[config.mk]
export PLATFORM = asap7
export DESIGN_NAME = rca_ft_bist_ctrl_flat
export DESIGN_NICKNAME = d
export VERILOG_FILES = /design/src/rtl/rca_ft_pkg.sv /design/src/rtl/rca_ft_bist_ctrl_if.sv /design/src/rtl/rca_ft_slice_chk.sv /design/src/rtl/rca_ft_bist_ctrl.sv /design/src/flat_wrapper.sv
export SDC_FILE = /design/constraint.sdc
export NUM_CORES = 1
export LEC_CHECK = 0
export ABC_CLOCK_PERIOD_IN_PS = 510
export BUFFER_PORTS_ARGS = -buffer_cell BUFx4_ASAP7_75t_R
export CORE_UTILIZATION = 36
export CORNER = TC
export DETAILED_ROUTE_END_ITERATION = 6
export GPL_TIMING_DRIVEN = 0
export HOLD_SLACK_MARGIN = 15.0
export PLACE_DENSITY = 0.53
export SETUP_SLACK_MARGIN = 5.0
export SLEW_MARGIN = 20
export SYNTH_ARGS = -nofsm -noshare
export SYNTH_HDL_FRONTEND = slang
export SYNTH_SLANG_ARGS = --single-unit
[constraint.sdc]
# times in ps, capacitances in fF
create_clock -name clk -period 510 [get_ports clk]
set_clock_uncertainty 10 [all_clocks]
set_input_delay 0 -clock clk [delete_from_list [all_inputs] [get_ports clk]]
set_output_delay 0 -clock clk [all_outputs]
set_load 1 [all_outputs]
[src/rtl/rca_ft_pkg.sv]
// Shared types, vector table and reconfiguration encodings for the
// fault-tolerant ripple-carry adder BIST controller.
package rca_ft_pkg;

    typedef enum logic [2:0] {
        ST_IDLE,
        ST_APPLY,
        ST_SETTLE,
        ST_DECIDE,
        ST_CONFIG,
        ST_DONE
    } state_t;

    localparam int NUM_VEC = 10;

    typedef struct packed {
        logic [4:0] ta;
        logic [4:0] tb;
        logic       tc_1;
    } vec_t;

    typedef struct packed {
        logic [2:0] is_sel;
        logic [4:0] cs;
        logic [3:0] ss;
    } cfg_t;

    localparam cfg_t CFG_NORMAL = '{is_sel: 3'b000, cs: 5'b00000, ss: 4'b0000};
    // Routes the spare's sum onto s[3] and its carry onto s[4] for observation.
    localparam cfg_t CFG_TEST   = '{is_sel: 3'b000, cs: 5'b10000, ss: 4'b1000};

    function automatic vec_t vec_rom(input logic [3:0] i);
        vec_t v;
        case (i)
            4'd8:    v = '{ta: 5'b01010, tb: 5'b10101, tc_1: 1'b1};
            4'd9:    v = '{ta: 5'b10101, tb: 5'b01010, tc_1: 1'b0};
            default: v = '{ta: {5{i[0]}}, tb: {5{i[1]}}, tc_1: i[2]};
        endcase
        return v;
    endfunction

    // Shift inputs and sums up from slice k, bypass k's carry, take cout from the spare.
    function automatic cfg_t cfg_for_slice(input logic [1:0] k);
        cfg_t c;
        c = CFG_NORMAL;
        for (int m = 0; m < 3; m++) begin
            c.is_sel[m] = (m >= int'(k));
        end
        for (int m = 0; m < 4; m++) begin
            c.ss[m] = (m >= int'(k));
        end
        c.cs[k] = 1'b1;
        c.cs[4] = 1'b1;
        return c;
    endfunction

endpackage

[src/rtl/rca_ft_bist_ctrl_if.sv]
// Test/reconfiguration bus between the BIST controller and the adder.
interface rca_ft_bist_ctrl_if;
    logic       test;
    logic       tc_1;
    logic [4:0] ta;
    logic [4:0] tb;
    logic [2:0] is;
    logic [4:0] cs;
    logic [3:0] ss;
    logic [3:0] st;
    logic [3:0] ct;
    logic [4:0] s_obs;

    modport master (
        output test, tc_1, ta, tb, is, cs, ss,
        input  st, ct, s_obs
    );

    modport slave (
        input  test, tc_1, ta, tb, is, cs, ss,
        output st, ct, s_obs
    );
endinterface

[src/rtl/rca_ft_slice_chk.sv]
// Per-slice expected-vs-observed check; each slice's carry-in is the observed
// carry of the slice below, so a fault never masks or blames a neighbour.
module rca_ft_slice_chk (
    input  logic [4:0] ta,
    input  logic [4:0] tb,
    input  logic       tc_1,
    input  logic [3:0] st,
    input  logic [3:0] ct,
    input  logic [4:0] s_obs,
    output logic [4:0] mismatch
);
    logic [4:0] cin;
    logic [4:0] obs_s;
    logic [4:0] obs_c;
    logic [4:0] exp_s;
    logic [4:0] exp_c;

    assign cin   = {ct, tc_1};
    assign obs_s = {s_obs[3], st};
    assign obs_c = {s_obs[4], ct};
    assign exp_s = ta ^ tb ^ cin;
    assign exp_c = (ta & tb) | (ta & cin) | (tb & cin);

    assign mismatch = (exp_s ^ obs_s) | (exp_c ^ obs_c);
endmodule

[src/rtl/rca_ft_bist_ctrl.sv]
// BIST and spare-slice reconfiguration controller for the 4+1 slice adder.
// start is level-sampled in IDLE/DONE only; all outputs are registered.
module rca_ft_bist_ctrl
    import rca_ft_pkg::*;
#(
    parameter int SETTLE_CYC = 2
) (
    input  logic                      clk,
    input  logic                      rst,
    input  logic                      start,
    rca_ft_bist_ctrl_if.master        adder,
    output logic                      busy,
    output logic                      done,
    output logic [4:0]                fault_mask,
    output logic                      fail,
    output state_t                    dbg_state
);
    localparam logic [7:0] SETTLE_LAST = 8'(SETTLE_CYC - 1);
    localparam logic [3:0] LAST_VEC    = 4'(NUM_VEC - 1);

    state_t     state_q, state_d;
    logic [3:0] idx_q, idx_d;
    logic [7:0] cnt_q, cnt_d;
    logic       test_q, test_d;
    vec_t       vec_q, vec_d;
    cfg_t       cfg_q, cfg_d;
    logic       busy_q, busy_d;
    logic       done_q, done_d;
    logic [4:0] mask_q, mask_d;
    logic       fail_q, fail_d;

    logic [4:0] mismatch;
    logic       single;
    logic [1:0] k;

    rca_ft_slice_chk u_chk (
        .ta       (vec_q.ta),
        .tb       (vec_q.tb),
        .tc_1     (vec_q.tc_1),
        .st       (adder.st),
        .ct       (adder.ct),
        .s_obs    (adder.s_obs),
        .mismatch (mismatch)
    );

    // Exactly one faulty slice among 0..3 with a healthy spare.
    assign single = (mask_q[3:0] != 4'b0000) && ((mask_q & (mask_q - 5'd1)) == 5'd0);

    always_comb begin
        k = 2'd3;
        case (mask_q[3:0])
            4'b0001: k = 2'd0;
            4'b0010: k = 2'd1;
            4'b0100: k = 2'd2;
            default: k = 2'd3;
        endcase
    end

    always_comb begin
        state_d = state_q;
        idx_d   = idx_q;
        cnt_d   = cnt_q;
        test_d  = test_q;
        vec_d   = vec_q;
        cfg_d   = cfg_q;
        busy_d  = busy_q;
        done_d  = done_q;
        mask_d  = mask_q;
        fail_d  = fail_q;
        case (state_q)
            ST_IDLE, ST_DONE: begin
                if (start) begin
                    state_d = ST_APPLY;
                    idx_d   = 4'd0;
                    mask_d  = 5'b00000;
                    fail_d  = 1'b0;
                    busy_d  = 1'b1;
                    done_d  = 1'b0;
                    test_d  = 1'b1;
                    vec_d   = vec_rom(4'd0);
                    cfg_d   = CFG_TEST;
                end
            end
            ST_APPLY: begin
                state_d = ST_SETTLE;
                cnt_d   = 8'd0;
            end
            ST_SETTLE: begin
                if (cnt_q == SETTLE_LAST) begin
                    mask_d = mask_q | mismatch;
                    if (idx_q < LAST_VEC) begin
                        idx_d   = idx_q + 4'd1;
                        vec_d   = vec_rom(idx_q + 4'd1);
                        state_d = ST_APPLY;
                    end else begin
                        state_d = ST_DECIDE;
                    end
                end else begin
                    cnt_d = cnt_q + 8'd1;
                end
            end
            ST_DECIDE: begin
                state_d = ST_CONFIG;
                test_d  = 1'b0;
                vec_d   = '0;
                if (mask_q[3:0] == 4'b0000) begin
                    cfg_d = CFG_NORMAL;
                end else if (single) begin
                    cfg_d = cfg_for_slice(k);
                end else begin
                    cfg_d  = CFG_NORMAL;
                    fail_d = 1'b1;
                end
            end
            ST_CONFIG: begin
                state_d = ST_DONE;
                busy_d  = 1'b0;
                done_d  = 1'b1;
            end
            default: begin
                state_d = ST_IDLE;
            end
        endcase
    end

    always_ff @(posedge clk or posedge rst) begin
        if (rst) begin
            state_q <= ST_IDLE;
            idx_q   <= 4'd0;
            cnt_q   <= 8'd0;
            test_q  <= 1'b0;
            vec_q   <= '0;
            cfg_q   <= CFG_NORMAL;
            busy_q  <= 1'b0;
            done_q  <= 1'b0;
            mask_q  <= 5'b00000;
            fail_q  <= 1'b0;
        end else begin
            state_q <= state_d;
            idx_q   <= idx_d;
            cnt_q   <= cnt_d;
            test_q  <= test_d;
            vec_q   <= vec_d;
            cfg_q   <= cfg_d;
            busy_q  <= busy_d;
            done_q  <= done_d;
            mask_q  <= mask_d;
            fail_q  <= fail_d;
        end
    end

    assign adder.test = test_q;
    assign adder.tc_1 = vec_q.tc_1;
    assign adder.ta   = vec_q.ta;
    assign adder.tb   = vec_q.tb;
    assign adder.is   = cfg_q.is_sel;
    assign adder.cs   = cfg_q.cs;
    assign adder.ss   = cfg_q.ss;

    assign busy       = busy_q;
    assign done       = done_q;
    assign fault_mask = mask_q;
    assign fail       = fail_q;
    assign dbg_state  = state_q;
endmodule

[src/flat_wrapper.sv]
// flat-port wrapper written by rule: the top's interface ports become plain ports
module rca_ft_bist_ctrl_flat import rca_ft_pkg::*;
#(
    parameter int SETTLE_CYC = 2
)
  (clk, rst, start, busy, done, fault_mask, fail, dbg_state, adder_test, adder_tc_1, adder_ta, adder_tb, adder_is, adder_cs, adder_ss, adder_st, adder_ct, adder_s_obs);
  rca_ft_bist_ctrl_if adder_i ();
  input  logic clk;
  input  logic rst;
  input  logic start;
  output logic busy;
  output logic done;
  output logic [4:0] fault_mask;
  output logic fail;
  output state_t dbg_state;
  output wire logic [$bits(adder_i.test)-1:0] adder_test;
  output wire logic [$bits(adder_i.tc_1)-1:0] adder_tc_1;
  output wire logic [$bits(adder_i.ta)-1:0] adder_ta;
  output wire logic [$bits(adder_i.tb)-1:0] adder_tb;
  output wire logic [$bits(adder_i.is)-1:0] adder_is;
  output wire logic [$bits(adder_i.cs)-1:0] adder_cs;
  output wire logic [$bits(adder_i.ss)-1:0] adder_ss;
  input wire logic [$bits(adder_i.st)-1:0] adder_st;
  input wire logic [$bits(adder_i.ct)-1:0] adder_ct;
  input wire logic [$bits(adder_i.s_obs)-1:0] adder_s_obs;
  assign adder_test = adder_i.test;
  assign adder_tc_1 = adder_i.tc_1;
  assign adder_ta = adder_i.ta;
  assign adder_tb = adder_i.tb;
  assign adder_is = adder_i.is;
  assign adder_cs = adder_i.cs;
  assign adder_ss = adder_i.ss;
  assign adder_i.st = adder_st;
  assign adder_i.ct = adder_ct;
  assign adder_i.s_obs = adder_s_obs;
  rca_ft_bist_ctrl #(.SETTLE_CYC(SETTLE_CYC)) u_core (.clk(clk), .rst(rst), .start(start), .adder(adder_i), .busy(busy), .done(done), .fault_mask(fault_mask), .fail(fail), .dbg_state(dbg_state));
endmodule
After elaboration in Yosys (flattened, before gate mapping) --
Cells that the tools add are included.
Cells by class: add/subtract/negate cells 3, magnitude comparators 6, equal/unequal tests 17, mux-type cells 33, bitwise logic cells 12, reductions and logical operators 20
Operators with widths (number):
- $mux W12 | 3
- $mux W11 | 3
- $pmux W11 S3 | 1
- $pmux W12 S2 | 1
- $pmux W11 S2 | 1
- $and A5 B5 Y5 | 4
- $or A5 B5 Y5 | 4
- $xor A5 B5 Y5 | 4
- $pmux W8 S2 | 1
- $pmux W3 S5 | 1
- $mux W4 | 3
- $reduce_and A4 Y1 | 3
- $mux W5 | 2
- $pmux W5 S2 | 1
- $add A8 B1 Y8 const B | 1
- $eq A4 B4 Y1 const B | 2
- $eq A8 B1 Y1 const B | 1
- $mux W8 | 1
- $ne A2 B2 Y1 const B | 4
- $pmux W1 S2 | 4
- $pmux W4 S2 | 1
- $reduce_and A2 Y1 | 4
- $reduce_bool A2 Y1 | 4
- $eq A3 B2 Y1 const B | 2
- 26 further kinds | 35
Storage, ports and cells: register bits after elaboration 47, input bits 16, output and inout port bits 35, logic and storage cells 105

Depth between registers and ports, before layout --
Gate-level depths: netlist of the first run.
depth after elaboration 9, gate-level depth with buffers 6, depth with buffers taken out 4

By module --
Synthesis of the first run repeated with hierarchy kept, for this count alone.
Second synthesis, totals: cell total of the unflattened synthesis 277, area, all modules 36.290 um^2
Modules (own cells, without submodules):
- rca_ft_bist_ctrl | times used 1, cells an instance 219, area an instance 30.603 um^2, seq. area each 13.647 um^2
- rca_ft_slice_chk | times used 1, cells an instance 58, area an instance 5.686 um^2, seq. area each 0.000 um^2

Worst setup path after synthesis of the first run --
No wires, ideal clock.
kind flip-flop to flip-flop, from register u_core.state_q[2], in the netlist u_core.dbg_state[2], to register u_core.idx_q[1], setup time 21.7 ps, data arrival time 220.6 ps, required time 478.3 ps, path slack 257.7 ps, cell stages (with the launch flop) 6, path buffers 1, clock period less this slack 252.3 ps, path through DFFASRHQNx1 -> BUFx6f -> NAND2x1 -> AOI21x1 -> AOI21x1 -> AO221x1
Between the ends: longest elaborated chain between the ends 4, elaborated cells between the ends (all ways) 10, classes of those cells 5 x eq/ne; 1 x mux; 4 x reduce/logical
Ends and longest elaborated chain:
- start, declared | line rca_ft_bist_ctrl.sv:21 | state_t state_q, state_d;
- start signal, assigned | line rca_ft_bist_ctrl.sv:139 | state_q <= state_d;
- $eq A3 B3 Y1 or $logic_not A3 Y1 (tied branches) | line rca_ft_bist_ctrl.sv:70 | case (state_q)
- $reduce_or A2 Y1 | line rca_ft_bist_ctrl.sv:70
- $ne A2 B2 Y1 (no source line) or $reduce_bool A2 Y1 (tied branches)
- $reduce_and A4 Y1 (no source line)
- end signal, assigned | line rca_ft_bist_ctrl.sv:140 | idx_q <= idx_d;
- end, declared | line rca_ft_bist_ctrl.sv:22 | logic [3:0] idx_q, idx_d;
Several ways; a longest one is shown, not always the timed one. A chain may end at the register's enable or synchronous reset.

Worst setup path in the final report of the first run --
from register u_core.state_q[2], in the netlist u_core.dbg_state[2], to register u_core.mask_q[3], in the netlist u_core.fault_mask[3]
Between the ends: longest elaborated chain between the ends 4, elaborated cells between the ends (all ways) 9, classes of those cells 4 x eq/ne; 1 x mux; 4 x reduce/logical
Ends and longest elaborated chain:
- $eq A3 B3 Y1 or $logic_not A3 Y1 (tied branches) | line rca_ft_bist_ctrl.sv:70
- $reduce_or A2 Y1 | line rca_ft_bist_ctrl.sv:70
- $ne A2 B2 Y1 (no source line) or $reduce_bool A2 Y1 (tied branches)
- $reduce_and A3 Y1 (no source line)
- end signal, assigned | line rca_ft_bist_ctrl.sv:147 | mask_q <= mask_d;
- end, declared | line rca_ft_bist_ctrl.sv:29 | logic [4:0] mask_q, mask_d;
Several ways; a longest one is shown, not always the timed one.

==> results.cfg, run 1 <==
[layout]
diodes = 0
nets = 414
final_util = 0.4788
final_common_cell = BUFx2
area_growth_pct = 30.34
final_cell_mix = BUFx2 (51), BUFx4 (47), INVx1 (40)
drive_above_1_share = 0.3860
design_area_um2 = 48.04

[clock_network]
cts_sinks = 36
cts_buffers = 5
insertion_delay_ps = 55
clk_pin_slew_ps = 38
clk_path_buf_depth = 2
cts_root_buf = BUFx2
htreeDepth = 2
cts_tree = done
postCtsSetupBuffers = 0

[routing]
wire_per_inst_um = 1.719
drtPass1Iterations = 4
drc_errors = 0
antenna_left = 0
drt_wl_total_um = 813
drt_first_iter_violations = 91
num_vias = 3052
vias_per_cell = 6.452

[timing]
final.setup.tns_ps = 0
max_freq_ghz = 3.184
rsz0062_at_grt = no
postLayoutSetupSlackWorst_ps = 195.9
min_period_ps = 314.1
relSlewSlack = 0.5454
hold_viol_final = 0
setup_violations = 0
slew_violations = 0
worstMarginPinSlew_ps = 145.5
post-route-period-util = 0.6159

[power_and_ir_drop]
ir_drop_v = 0.002879
power.density_mw_per_mm2 = 10740
p_leak_nw = 38.95

[logic_synthesis]
yosysSeqAreaShare = 0.3703
synthTopCellsByArea = DFFASRHQNx1 (37%), OR3x1 (6.4%), NAND2x1 (5.9%), INVx1 (4.9%), AO221x1 (4.4%)
synth-main-ff-cell = DFFASRHQNx1
yosys.area.top_type = DFFASRHQNx1
ys_warn_count = 1
yosys.area.top_type_share = 0.3703
ys_seq_elements = 36
syn_area_per_cell_um2 = 0.1307
async_flop_share = 1.000
synth.distinct_cells = 40
synth_area_um2 = 36.86
syn_inst = 282

[grt]
grt_pass1_vias = 2768
grt_usage = 0.06882
grt_max_degree = 33
grt_first_pass_wirelength_mm = 1.334
grt_overflow_total = 0

[floorplanning]
die_h_um = 12.12
coreArea_um2 = 100.3
dieArea_um2 = 146.8
start_util = 0.3673
fp.dieW_um = 12.12
rows = 37
ioPinCount = 51

[place]
place_ws_ps = 219.4
hpwl_um = 607.4
dpl_cell_area_um2 = 45.36
io_buffer_count = 47
gp_congestion = 0.5071

[setup_path]
r2r_slack_ps = 196
r2r-end = u_core.fault_mask[3]$_DFFE_PP0P_
reg2reg_from = u_core.dbg_state[2]$_DFFE_PP0P_
critPathRequiredTime_ps = 537
endpoint = u_core.fault_mask[3]$_DFFE_PP0P_
crit_arrival_ps = 341
crit_fanout = 10
worstSetupEndpointType = flip-flop
start_kind = flip-flop
rr_worst_depth = 6
crit_type = flip-flop to flip-flop
crit_path_start = u_core.dbg_state[2]$_DFFE_PP0P_

[min_path]
holdCritStartpoint = start
hp-class = input pin to flip-flop

[flow_run]
drv_cap = 0

[status]
status = finished, final reports clean
## worst max-delay path, cell delays in order, from the launching register on
cell and delay, ps:
DFFASRHQNx1 76, BUFx6f 30, NAND2x1 25, AOI21x1 44
AOI21x1 50, AO32x1 38, BUFx2 19
## sequential cells by signal, indices dropped and copies added, names as in the netlist
signal / count
u_core.cnt_q: 8
u_core.fault_mask: 5
u_core.adder.cs: 4
u_core.idx_q: 4
u_core.adder.ss: 3
u_core.dbg_state: 3
u_core.adder.ta: 2
u_core.adder.tb: 2
u_core.adder.tc_1: 1
u_core.adder.test: 1
u_core.busy: 1
u_core.done: 1
u_core.fail: 1
## Yosys cell counts, types with 2 or more instances
library cell,n
NAND2x1,25
NOR2x1,4
OAI21x1,8
MAJx2,2
AO32x1,12
OR4x1,5
XOR2x2,2
INVx1,41
OAI22x1,8
OR3x1,27
AOI21x1,3
INVx2,5
AO21x1,12
AND2x2,9
AND4x1,7
OA21x2,10
BUFx6f,4
AOI211x1,2
DFFASRHQNx1,36
AO221x1,11
OA211x2,2
OR2x2,7
AND3x1,4
BUFx2,18
BUFx3,2
AOI22x1,2
## where the power goes
part	internal (W)	switching, W	total [W]
sequential	0.000104	0.0000195	0.000123
clock	0.0000209	0.0000290	0.0000499
combinational	0.000168	0.000175	0.000343
## metrics by stage
stage / power (W) / std cells / hold WS, ps
3_3_place_gp: 0.0004644 / 438 / 47.13
4_1_cts: 0.0005207 / 473 / 15.96
5_1_grt: 0.0005412 / 473 / 15.17
6_report: 0.0005161 / 473 / 16.80
2_1_floorplan: 0.0003793 / 317 / 17.36
3_5_place_dp: 0.0004654 / 438 / 39.95
## layout make-up
| cell class | instances | area (µm²) |
|---|---|---|
| plain buffers | 25 | 2.187 |
| clock buffers | 7 | 0.6415 |
| clock inverters | 1 | 0.07290 |
| fillers | 594 | 52.30 |
| inverters | 46 | 2.100 |
| multi-input cells | 174 | 18.90 |
| flip-flops and latches | 36 | 13.65 |
| well taps | 74 | 2.158 |
| tie cells | 36 | 1.575 |
| repair buffers | 74 | 6.765 |
## repair_timing
action,CTS,global route
hold endpoints to repair,55,0
resized for setup,0,0
hold buffers,27,0
## cells by family (layout without fill, tap and decap cells)
| group | after synthesis | after routing | synth area share |
|---|---|---|---|
| fa+ha+maj | 2 | 2 | 0.007120 |
| other cells | 1 | 36 | 0.001187 |
| simple gates | 95 | 95 | 0.2433 |
| xor+xnor | 3 | 3 | 0.01305 |
| buf+inv | 71 | 153 | 0.1159 |
| flops | 36 | 36 | 0.3703 |
| compound gates | 74 | 74 | 0.2492 |
## routing by layer
| layer | global-route usage | wire length [µm] |
|---|---|---|
| M7 | 0 | 0 |
| M6 | 0 | 0 |
| M5 | 0.02180 | 27 |
| M4 | 0.01594 | 49 |
| M3 | 0.1344 | 395 |
| M2 | 0.1638 | 340 |
## how the worst min path moves through the flow
stage                                            endpoint  slack, ps  cells after the start
after floorplan           u_core.dbg_state[0]$_DFFE_PP0P_         17                      3
after detailed placement   u_core.adder.ss[2]$_DFFE_PP0P_         40                      2
after global placement     u_core.adder.ss[3]$_DFFE_PP0P_         47                      1
final                     u_core.dbg_state[2]$_DFFE_PP0P_         17                      6
after global routing      u_core.dbg_state[2]$_DFFE_PP0P_         15                      6
after CTS                 u_core.dbg_state[2]$_DFFE_PP0P_         16                      6
No activity file was read; power rests on OpenSTA's default activity.
==> run 2: changes to the inputs <==
--- a/config.mk
+++ b/config.mk
@@ -5,7 +5,7 @@
 export SDC_FILE = /design/constraint.sdc
 export NUM_CORES = 1
 export LEC_CHECK = 0
-export ABC_CLOCK_PERIOD_IN_PS = 510
+export ABC_CLOCK_PERIOD_IN_PS = 300
 export BUFFER_PORTS_ARGS = -buffer_cell BUFx4_ASAP7_75t_R
 export CORE_UTILIZATION = 36
 export CORNER = TC
==> constraint.sdc (replaced) <==
# times in ps, capacitances in fF
create_clock -name clk -period 300 [get_ports clk]
set_clock_uncertainty 10 [all_clocks]
set_input_delay 0 -clock clk [delete_from_list [all_inputs] [get_ports clk]]
set_output_delay 0 -clock clk [all_outputs]
set_load 1 [all_outputs]
==> run 2 against run 1 <==
Effect of this change: hold slack got worse by 0.16 ps; via count increased by 0.85%; non-clock buffer count is 4 higher; wire length increased by 0.62%; cell count up 0.85%; count of clock-buffer cells in the layout did not move; cell area increased by 0.73%; sequential share of layout area shrank 0.21 points; critical path depth down 1.
==> results.cfg, run 2 (synthesized netlist as in run 1, its figures left out) <==
[grt]
grt_overflow_total = 0
grt_max_degree = 33
grt_pass1_vias = 2772
grt_usage = 0.06891
grt_first_pass_wirelength_mm = 1.334

[setup_path]
reg2reg_from = u_core.cnt_q[5]$_DFFE_PP0P_
crit_fanout = 7
worstSetupEndpointType = flip-flop
rr_worst_depth = 5
slowest_stage = DFFASRHQNx1
critPathRequiredTime_ps = 323
r2r-end = u_core.idx_q[3]$_DFFE_PP0P_
crit_arrival_ps = 305
crit_type = flip-flop to flip-flop
r2r_slack_ps = 18
path_cells = AND4x1 > AND4x2 > AOI21x1 > BUFx3 > OAI22x1
slowest_delay_ps = 85
start_kind = flip-flop

[layout]
nets = 418
fillerInstances = 592
diodes = 0
instances_no_fill = 477
area_growth_pct = 31.29
drive_above_1_share = 0.3921
final_cell_mix = BUFx2 (51), BUFx4 (47), INVx1 (40)
max_flop_register = u_core.cnt_q
largest_reg_flops = 8
final_common_cell = BUFx2
final_util = 0.4823

[flow_run]
drv_cap = 0

[timing]
slew_violations = 0
worstMarginPinSlew_ps = 145.6
rsz0062_at_grt = no
final.setup.tns_ps = 0
setup_violations = 0
min_period_ps = 282.2
max_freq_ghz = 3.544
relSlewSlack = 0.5449
post-route-period-util = 0.9405
hold_viol_final = 0

[min_path]
holdCritStartpoint = start
hp-class = input pin to flip-flop
hold_depth = 6
whs_endpoint = u_core.dbg_state[2]$_DFFE_PP0P_

[power_and_ir_drop]
power.density_mw_per_mm2 = 18290
p_leak_nw = 39.43
ir_drop_v = 0.004880

[floorplanning]
ioPinCount = 51
rows = 37
dieArea_um2 = 146.8
coreArea_um2 = 100.3
die_h_um = 12.12
fp.dieW_um = 12.12
start_util = 0.3673

[clock_network]
cts_tree = done
clk_path_buf_depth = 2
clk_pin_slew_ps = 38
cts_buffers = 5
insertion_delay_ps = 55
htreeDepth = 2
cts_sinks = 36
cts_root_buf = BUFx2

[place]
gp_congestion = 0.5071
hpwl_um = 607.4
dp.cells = 438
io_buffer_count = 47

[routing]
vias_per_cell = 6.453
num_vias = 3078
drt_wl_total_um = 818
drtPass1Iterations = 3
wire_per_inst_um = 1.715
drc_errors = 0
antenna_left = 0
drt_first_iter_violations = 106

[status]
status = finished, final reports clean
[run 2: cell types whose count changed in the layout (fill, tap and decap cells not counted)]
cell	change
BUFx3	+4
[run 2: per-layer routing]
layer,vias up,global-route usage,routed length (µm)
M1,1186,-,-
M2,1723,0.1641,341
M3,131,0.1346,399
M4,38,0.01594,49
M5,0,0.02180,27
M6,0,0,0
M7,-,0,0
[run 2: repair_timing]
| item | in CTS | in global routing |
|---|---|---|
| gates resized for setup | 0 | 0 |
| setup buffers | 0 | 4 |
| hold buffers | 27 | 0 |
| endpoints found under the setup margin | 3 | 6 |
| hold endpoints to repair | 55 | 0 |
| pin swaps | 1 | 1 |
[run 2: worst max-delay path, delay by kind of cell (launching register included)]
family,cells,cell delay [ps]
AND/OR/NAND/NOR,2,95
flip-flops,1,85
AO/OA/AOI/OAI,2,41
buffers and inverters,1,28
[run 2: through the flow]
step	area [µm²]	power, W	setup slack (ps)	hold slack, ps
2_1_floorplan	38.39	0.0006447	47.69	17.36
3_3_place_gp	45.34	0.0007895	8.428	47.13
3_5_place_dp	45.36	0.0007912	9.365	39.95
4_1_cts	48.04	0.0008823	6.638	15.96
5_1_grt	48.39	0.0009276	11.88	15.17
6_report	48.39	0.0008852	17.85	16.64
[run 2: area by class of cell]
| cell class | count | area, µm² | share of cell area |
|---|---|---|---|
| buffer | 25 | 2.187 | 0.04519 |
| tie | 36 | 1.575 | 0.03254 |
| inverter | 46 | 2.100 | 0.04339 |
| sequential | 36 | 13.65 | 0.2820 |
| clock inverter | 1 | 0.07290 | 0.001506 |
| multi-input combinational | 174 | 18.90 | 0.3905 |
| clock buffer | 7 | 0.6415 | 0.01326 |
| timing repair buffer | 78 | 7.115 | 0.1470 |
| tap | 74 | 2.158 | 0.04459 |
[run 2: report_power, final]
part / switching, W / total (W) / internal (W)
clock network: 0.0000491 / 0.0000846 / 0.0000355
registers: 0.0000331 / 0.000210 / 0.000177
logic: 0.000299 / 0.000591 / 0.000292
total: 0.000381 / 0.000885 / 0.000504
[run 2: how the worst max path moves through the flow]
stage,startpoint,endpoint,slack (ps),depth (start not counted)
after floorplan,u_core.dbg_state[2]$_DFFE_PP0P_,u_core.idx_q[1]$_DFFE_PP0P_,48,5
after CTS,u_core.dbg_state[2]$_DFFE_PP0P_,u_core.fault_mask[3]$_DFFE_PP0P_,7,5
final,u_core.cnt_q[5]$_DFFE_PP0P_,u_core.idx_q[3]$_DFFE_PP0P_,18,5
after detailed placement,u_core.dbg_state[2]$_DFFE_PP0P_,u_core.fault_mask[3]$_DFFE_PP0P_,9,5
after global placement,u_core.dbg_state[2]$_DFFE_PP0P_,u_core.idx_q[1]$_DFFE_PP0P_,8,5
after global routing,u_core.cnt_q[5]$_DFFE_PP0P_,u_core.idx_q[3]$_DFFE_PP0P_,12,5
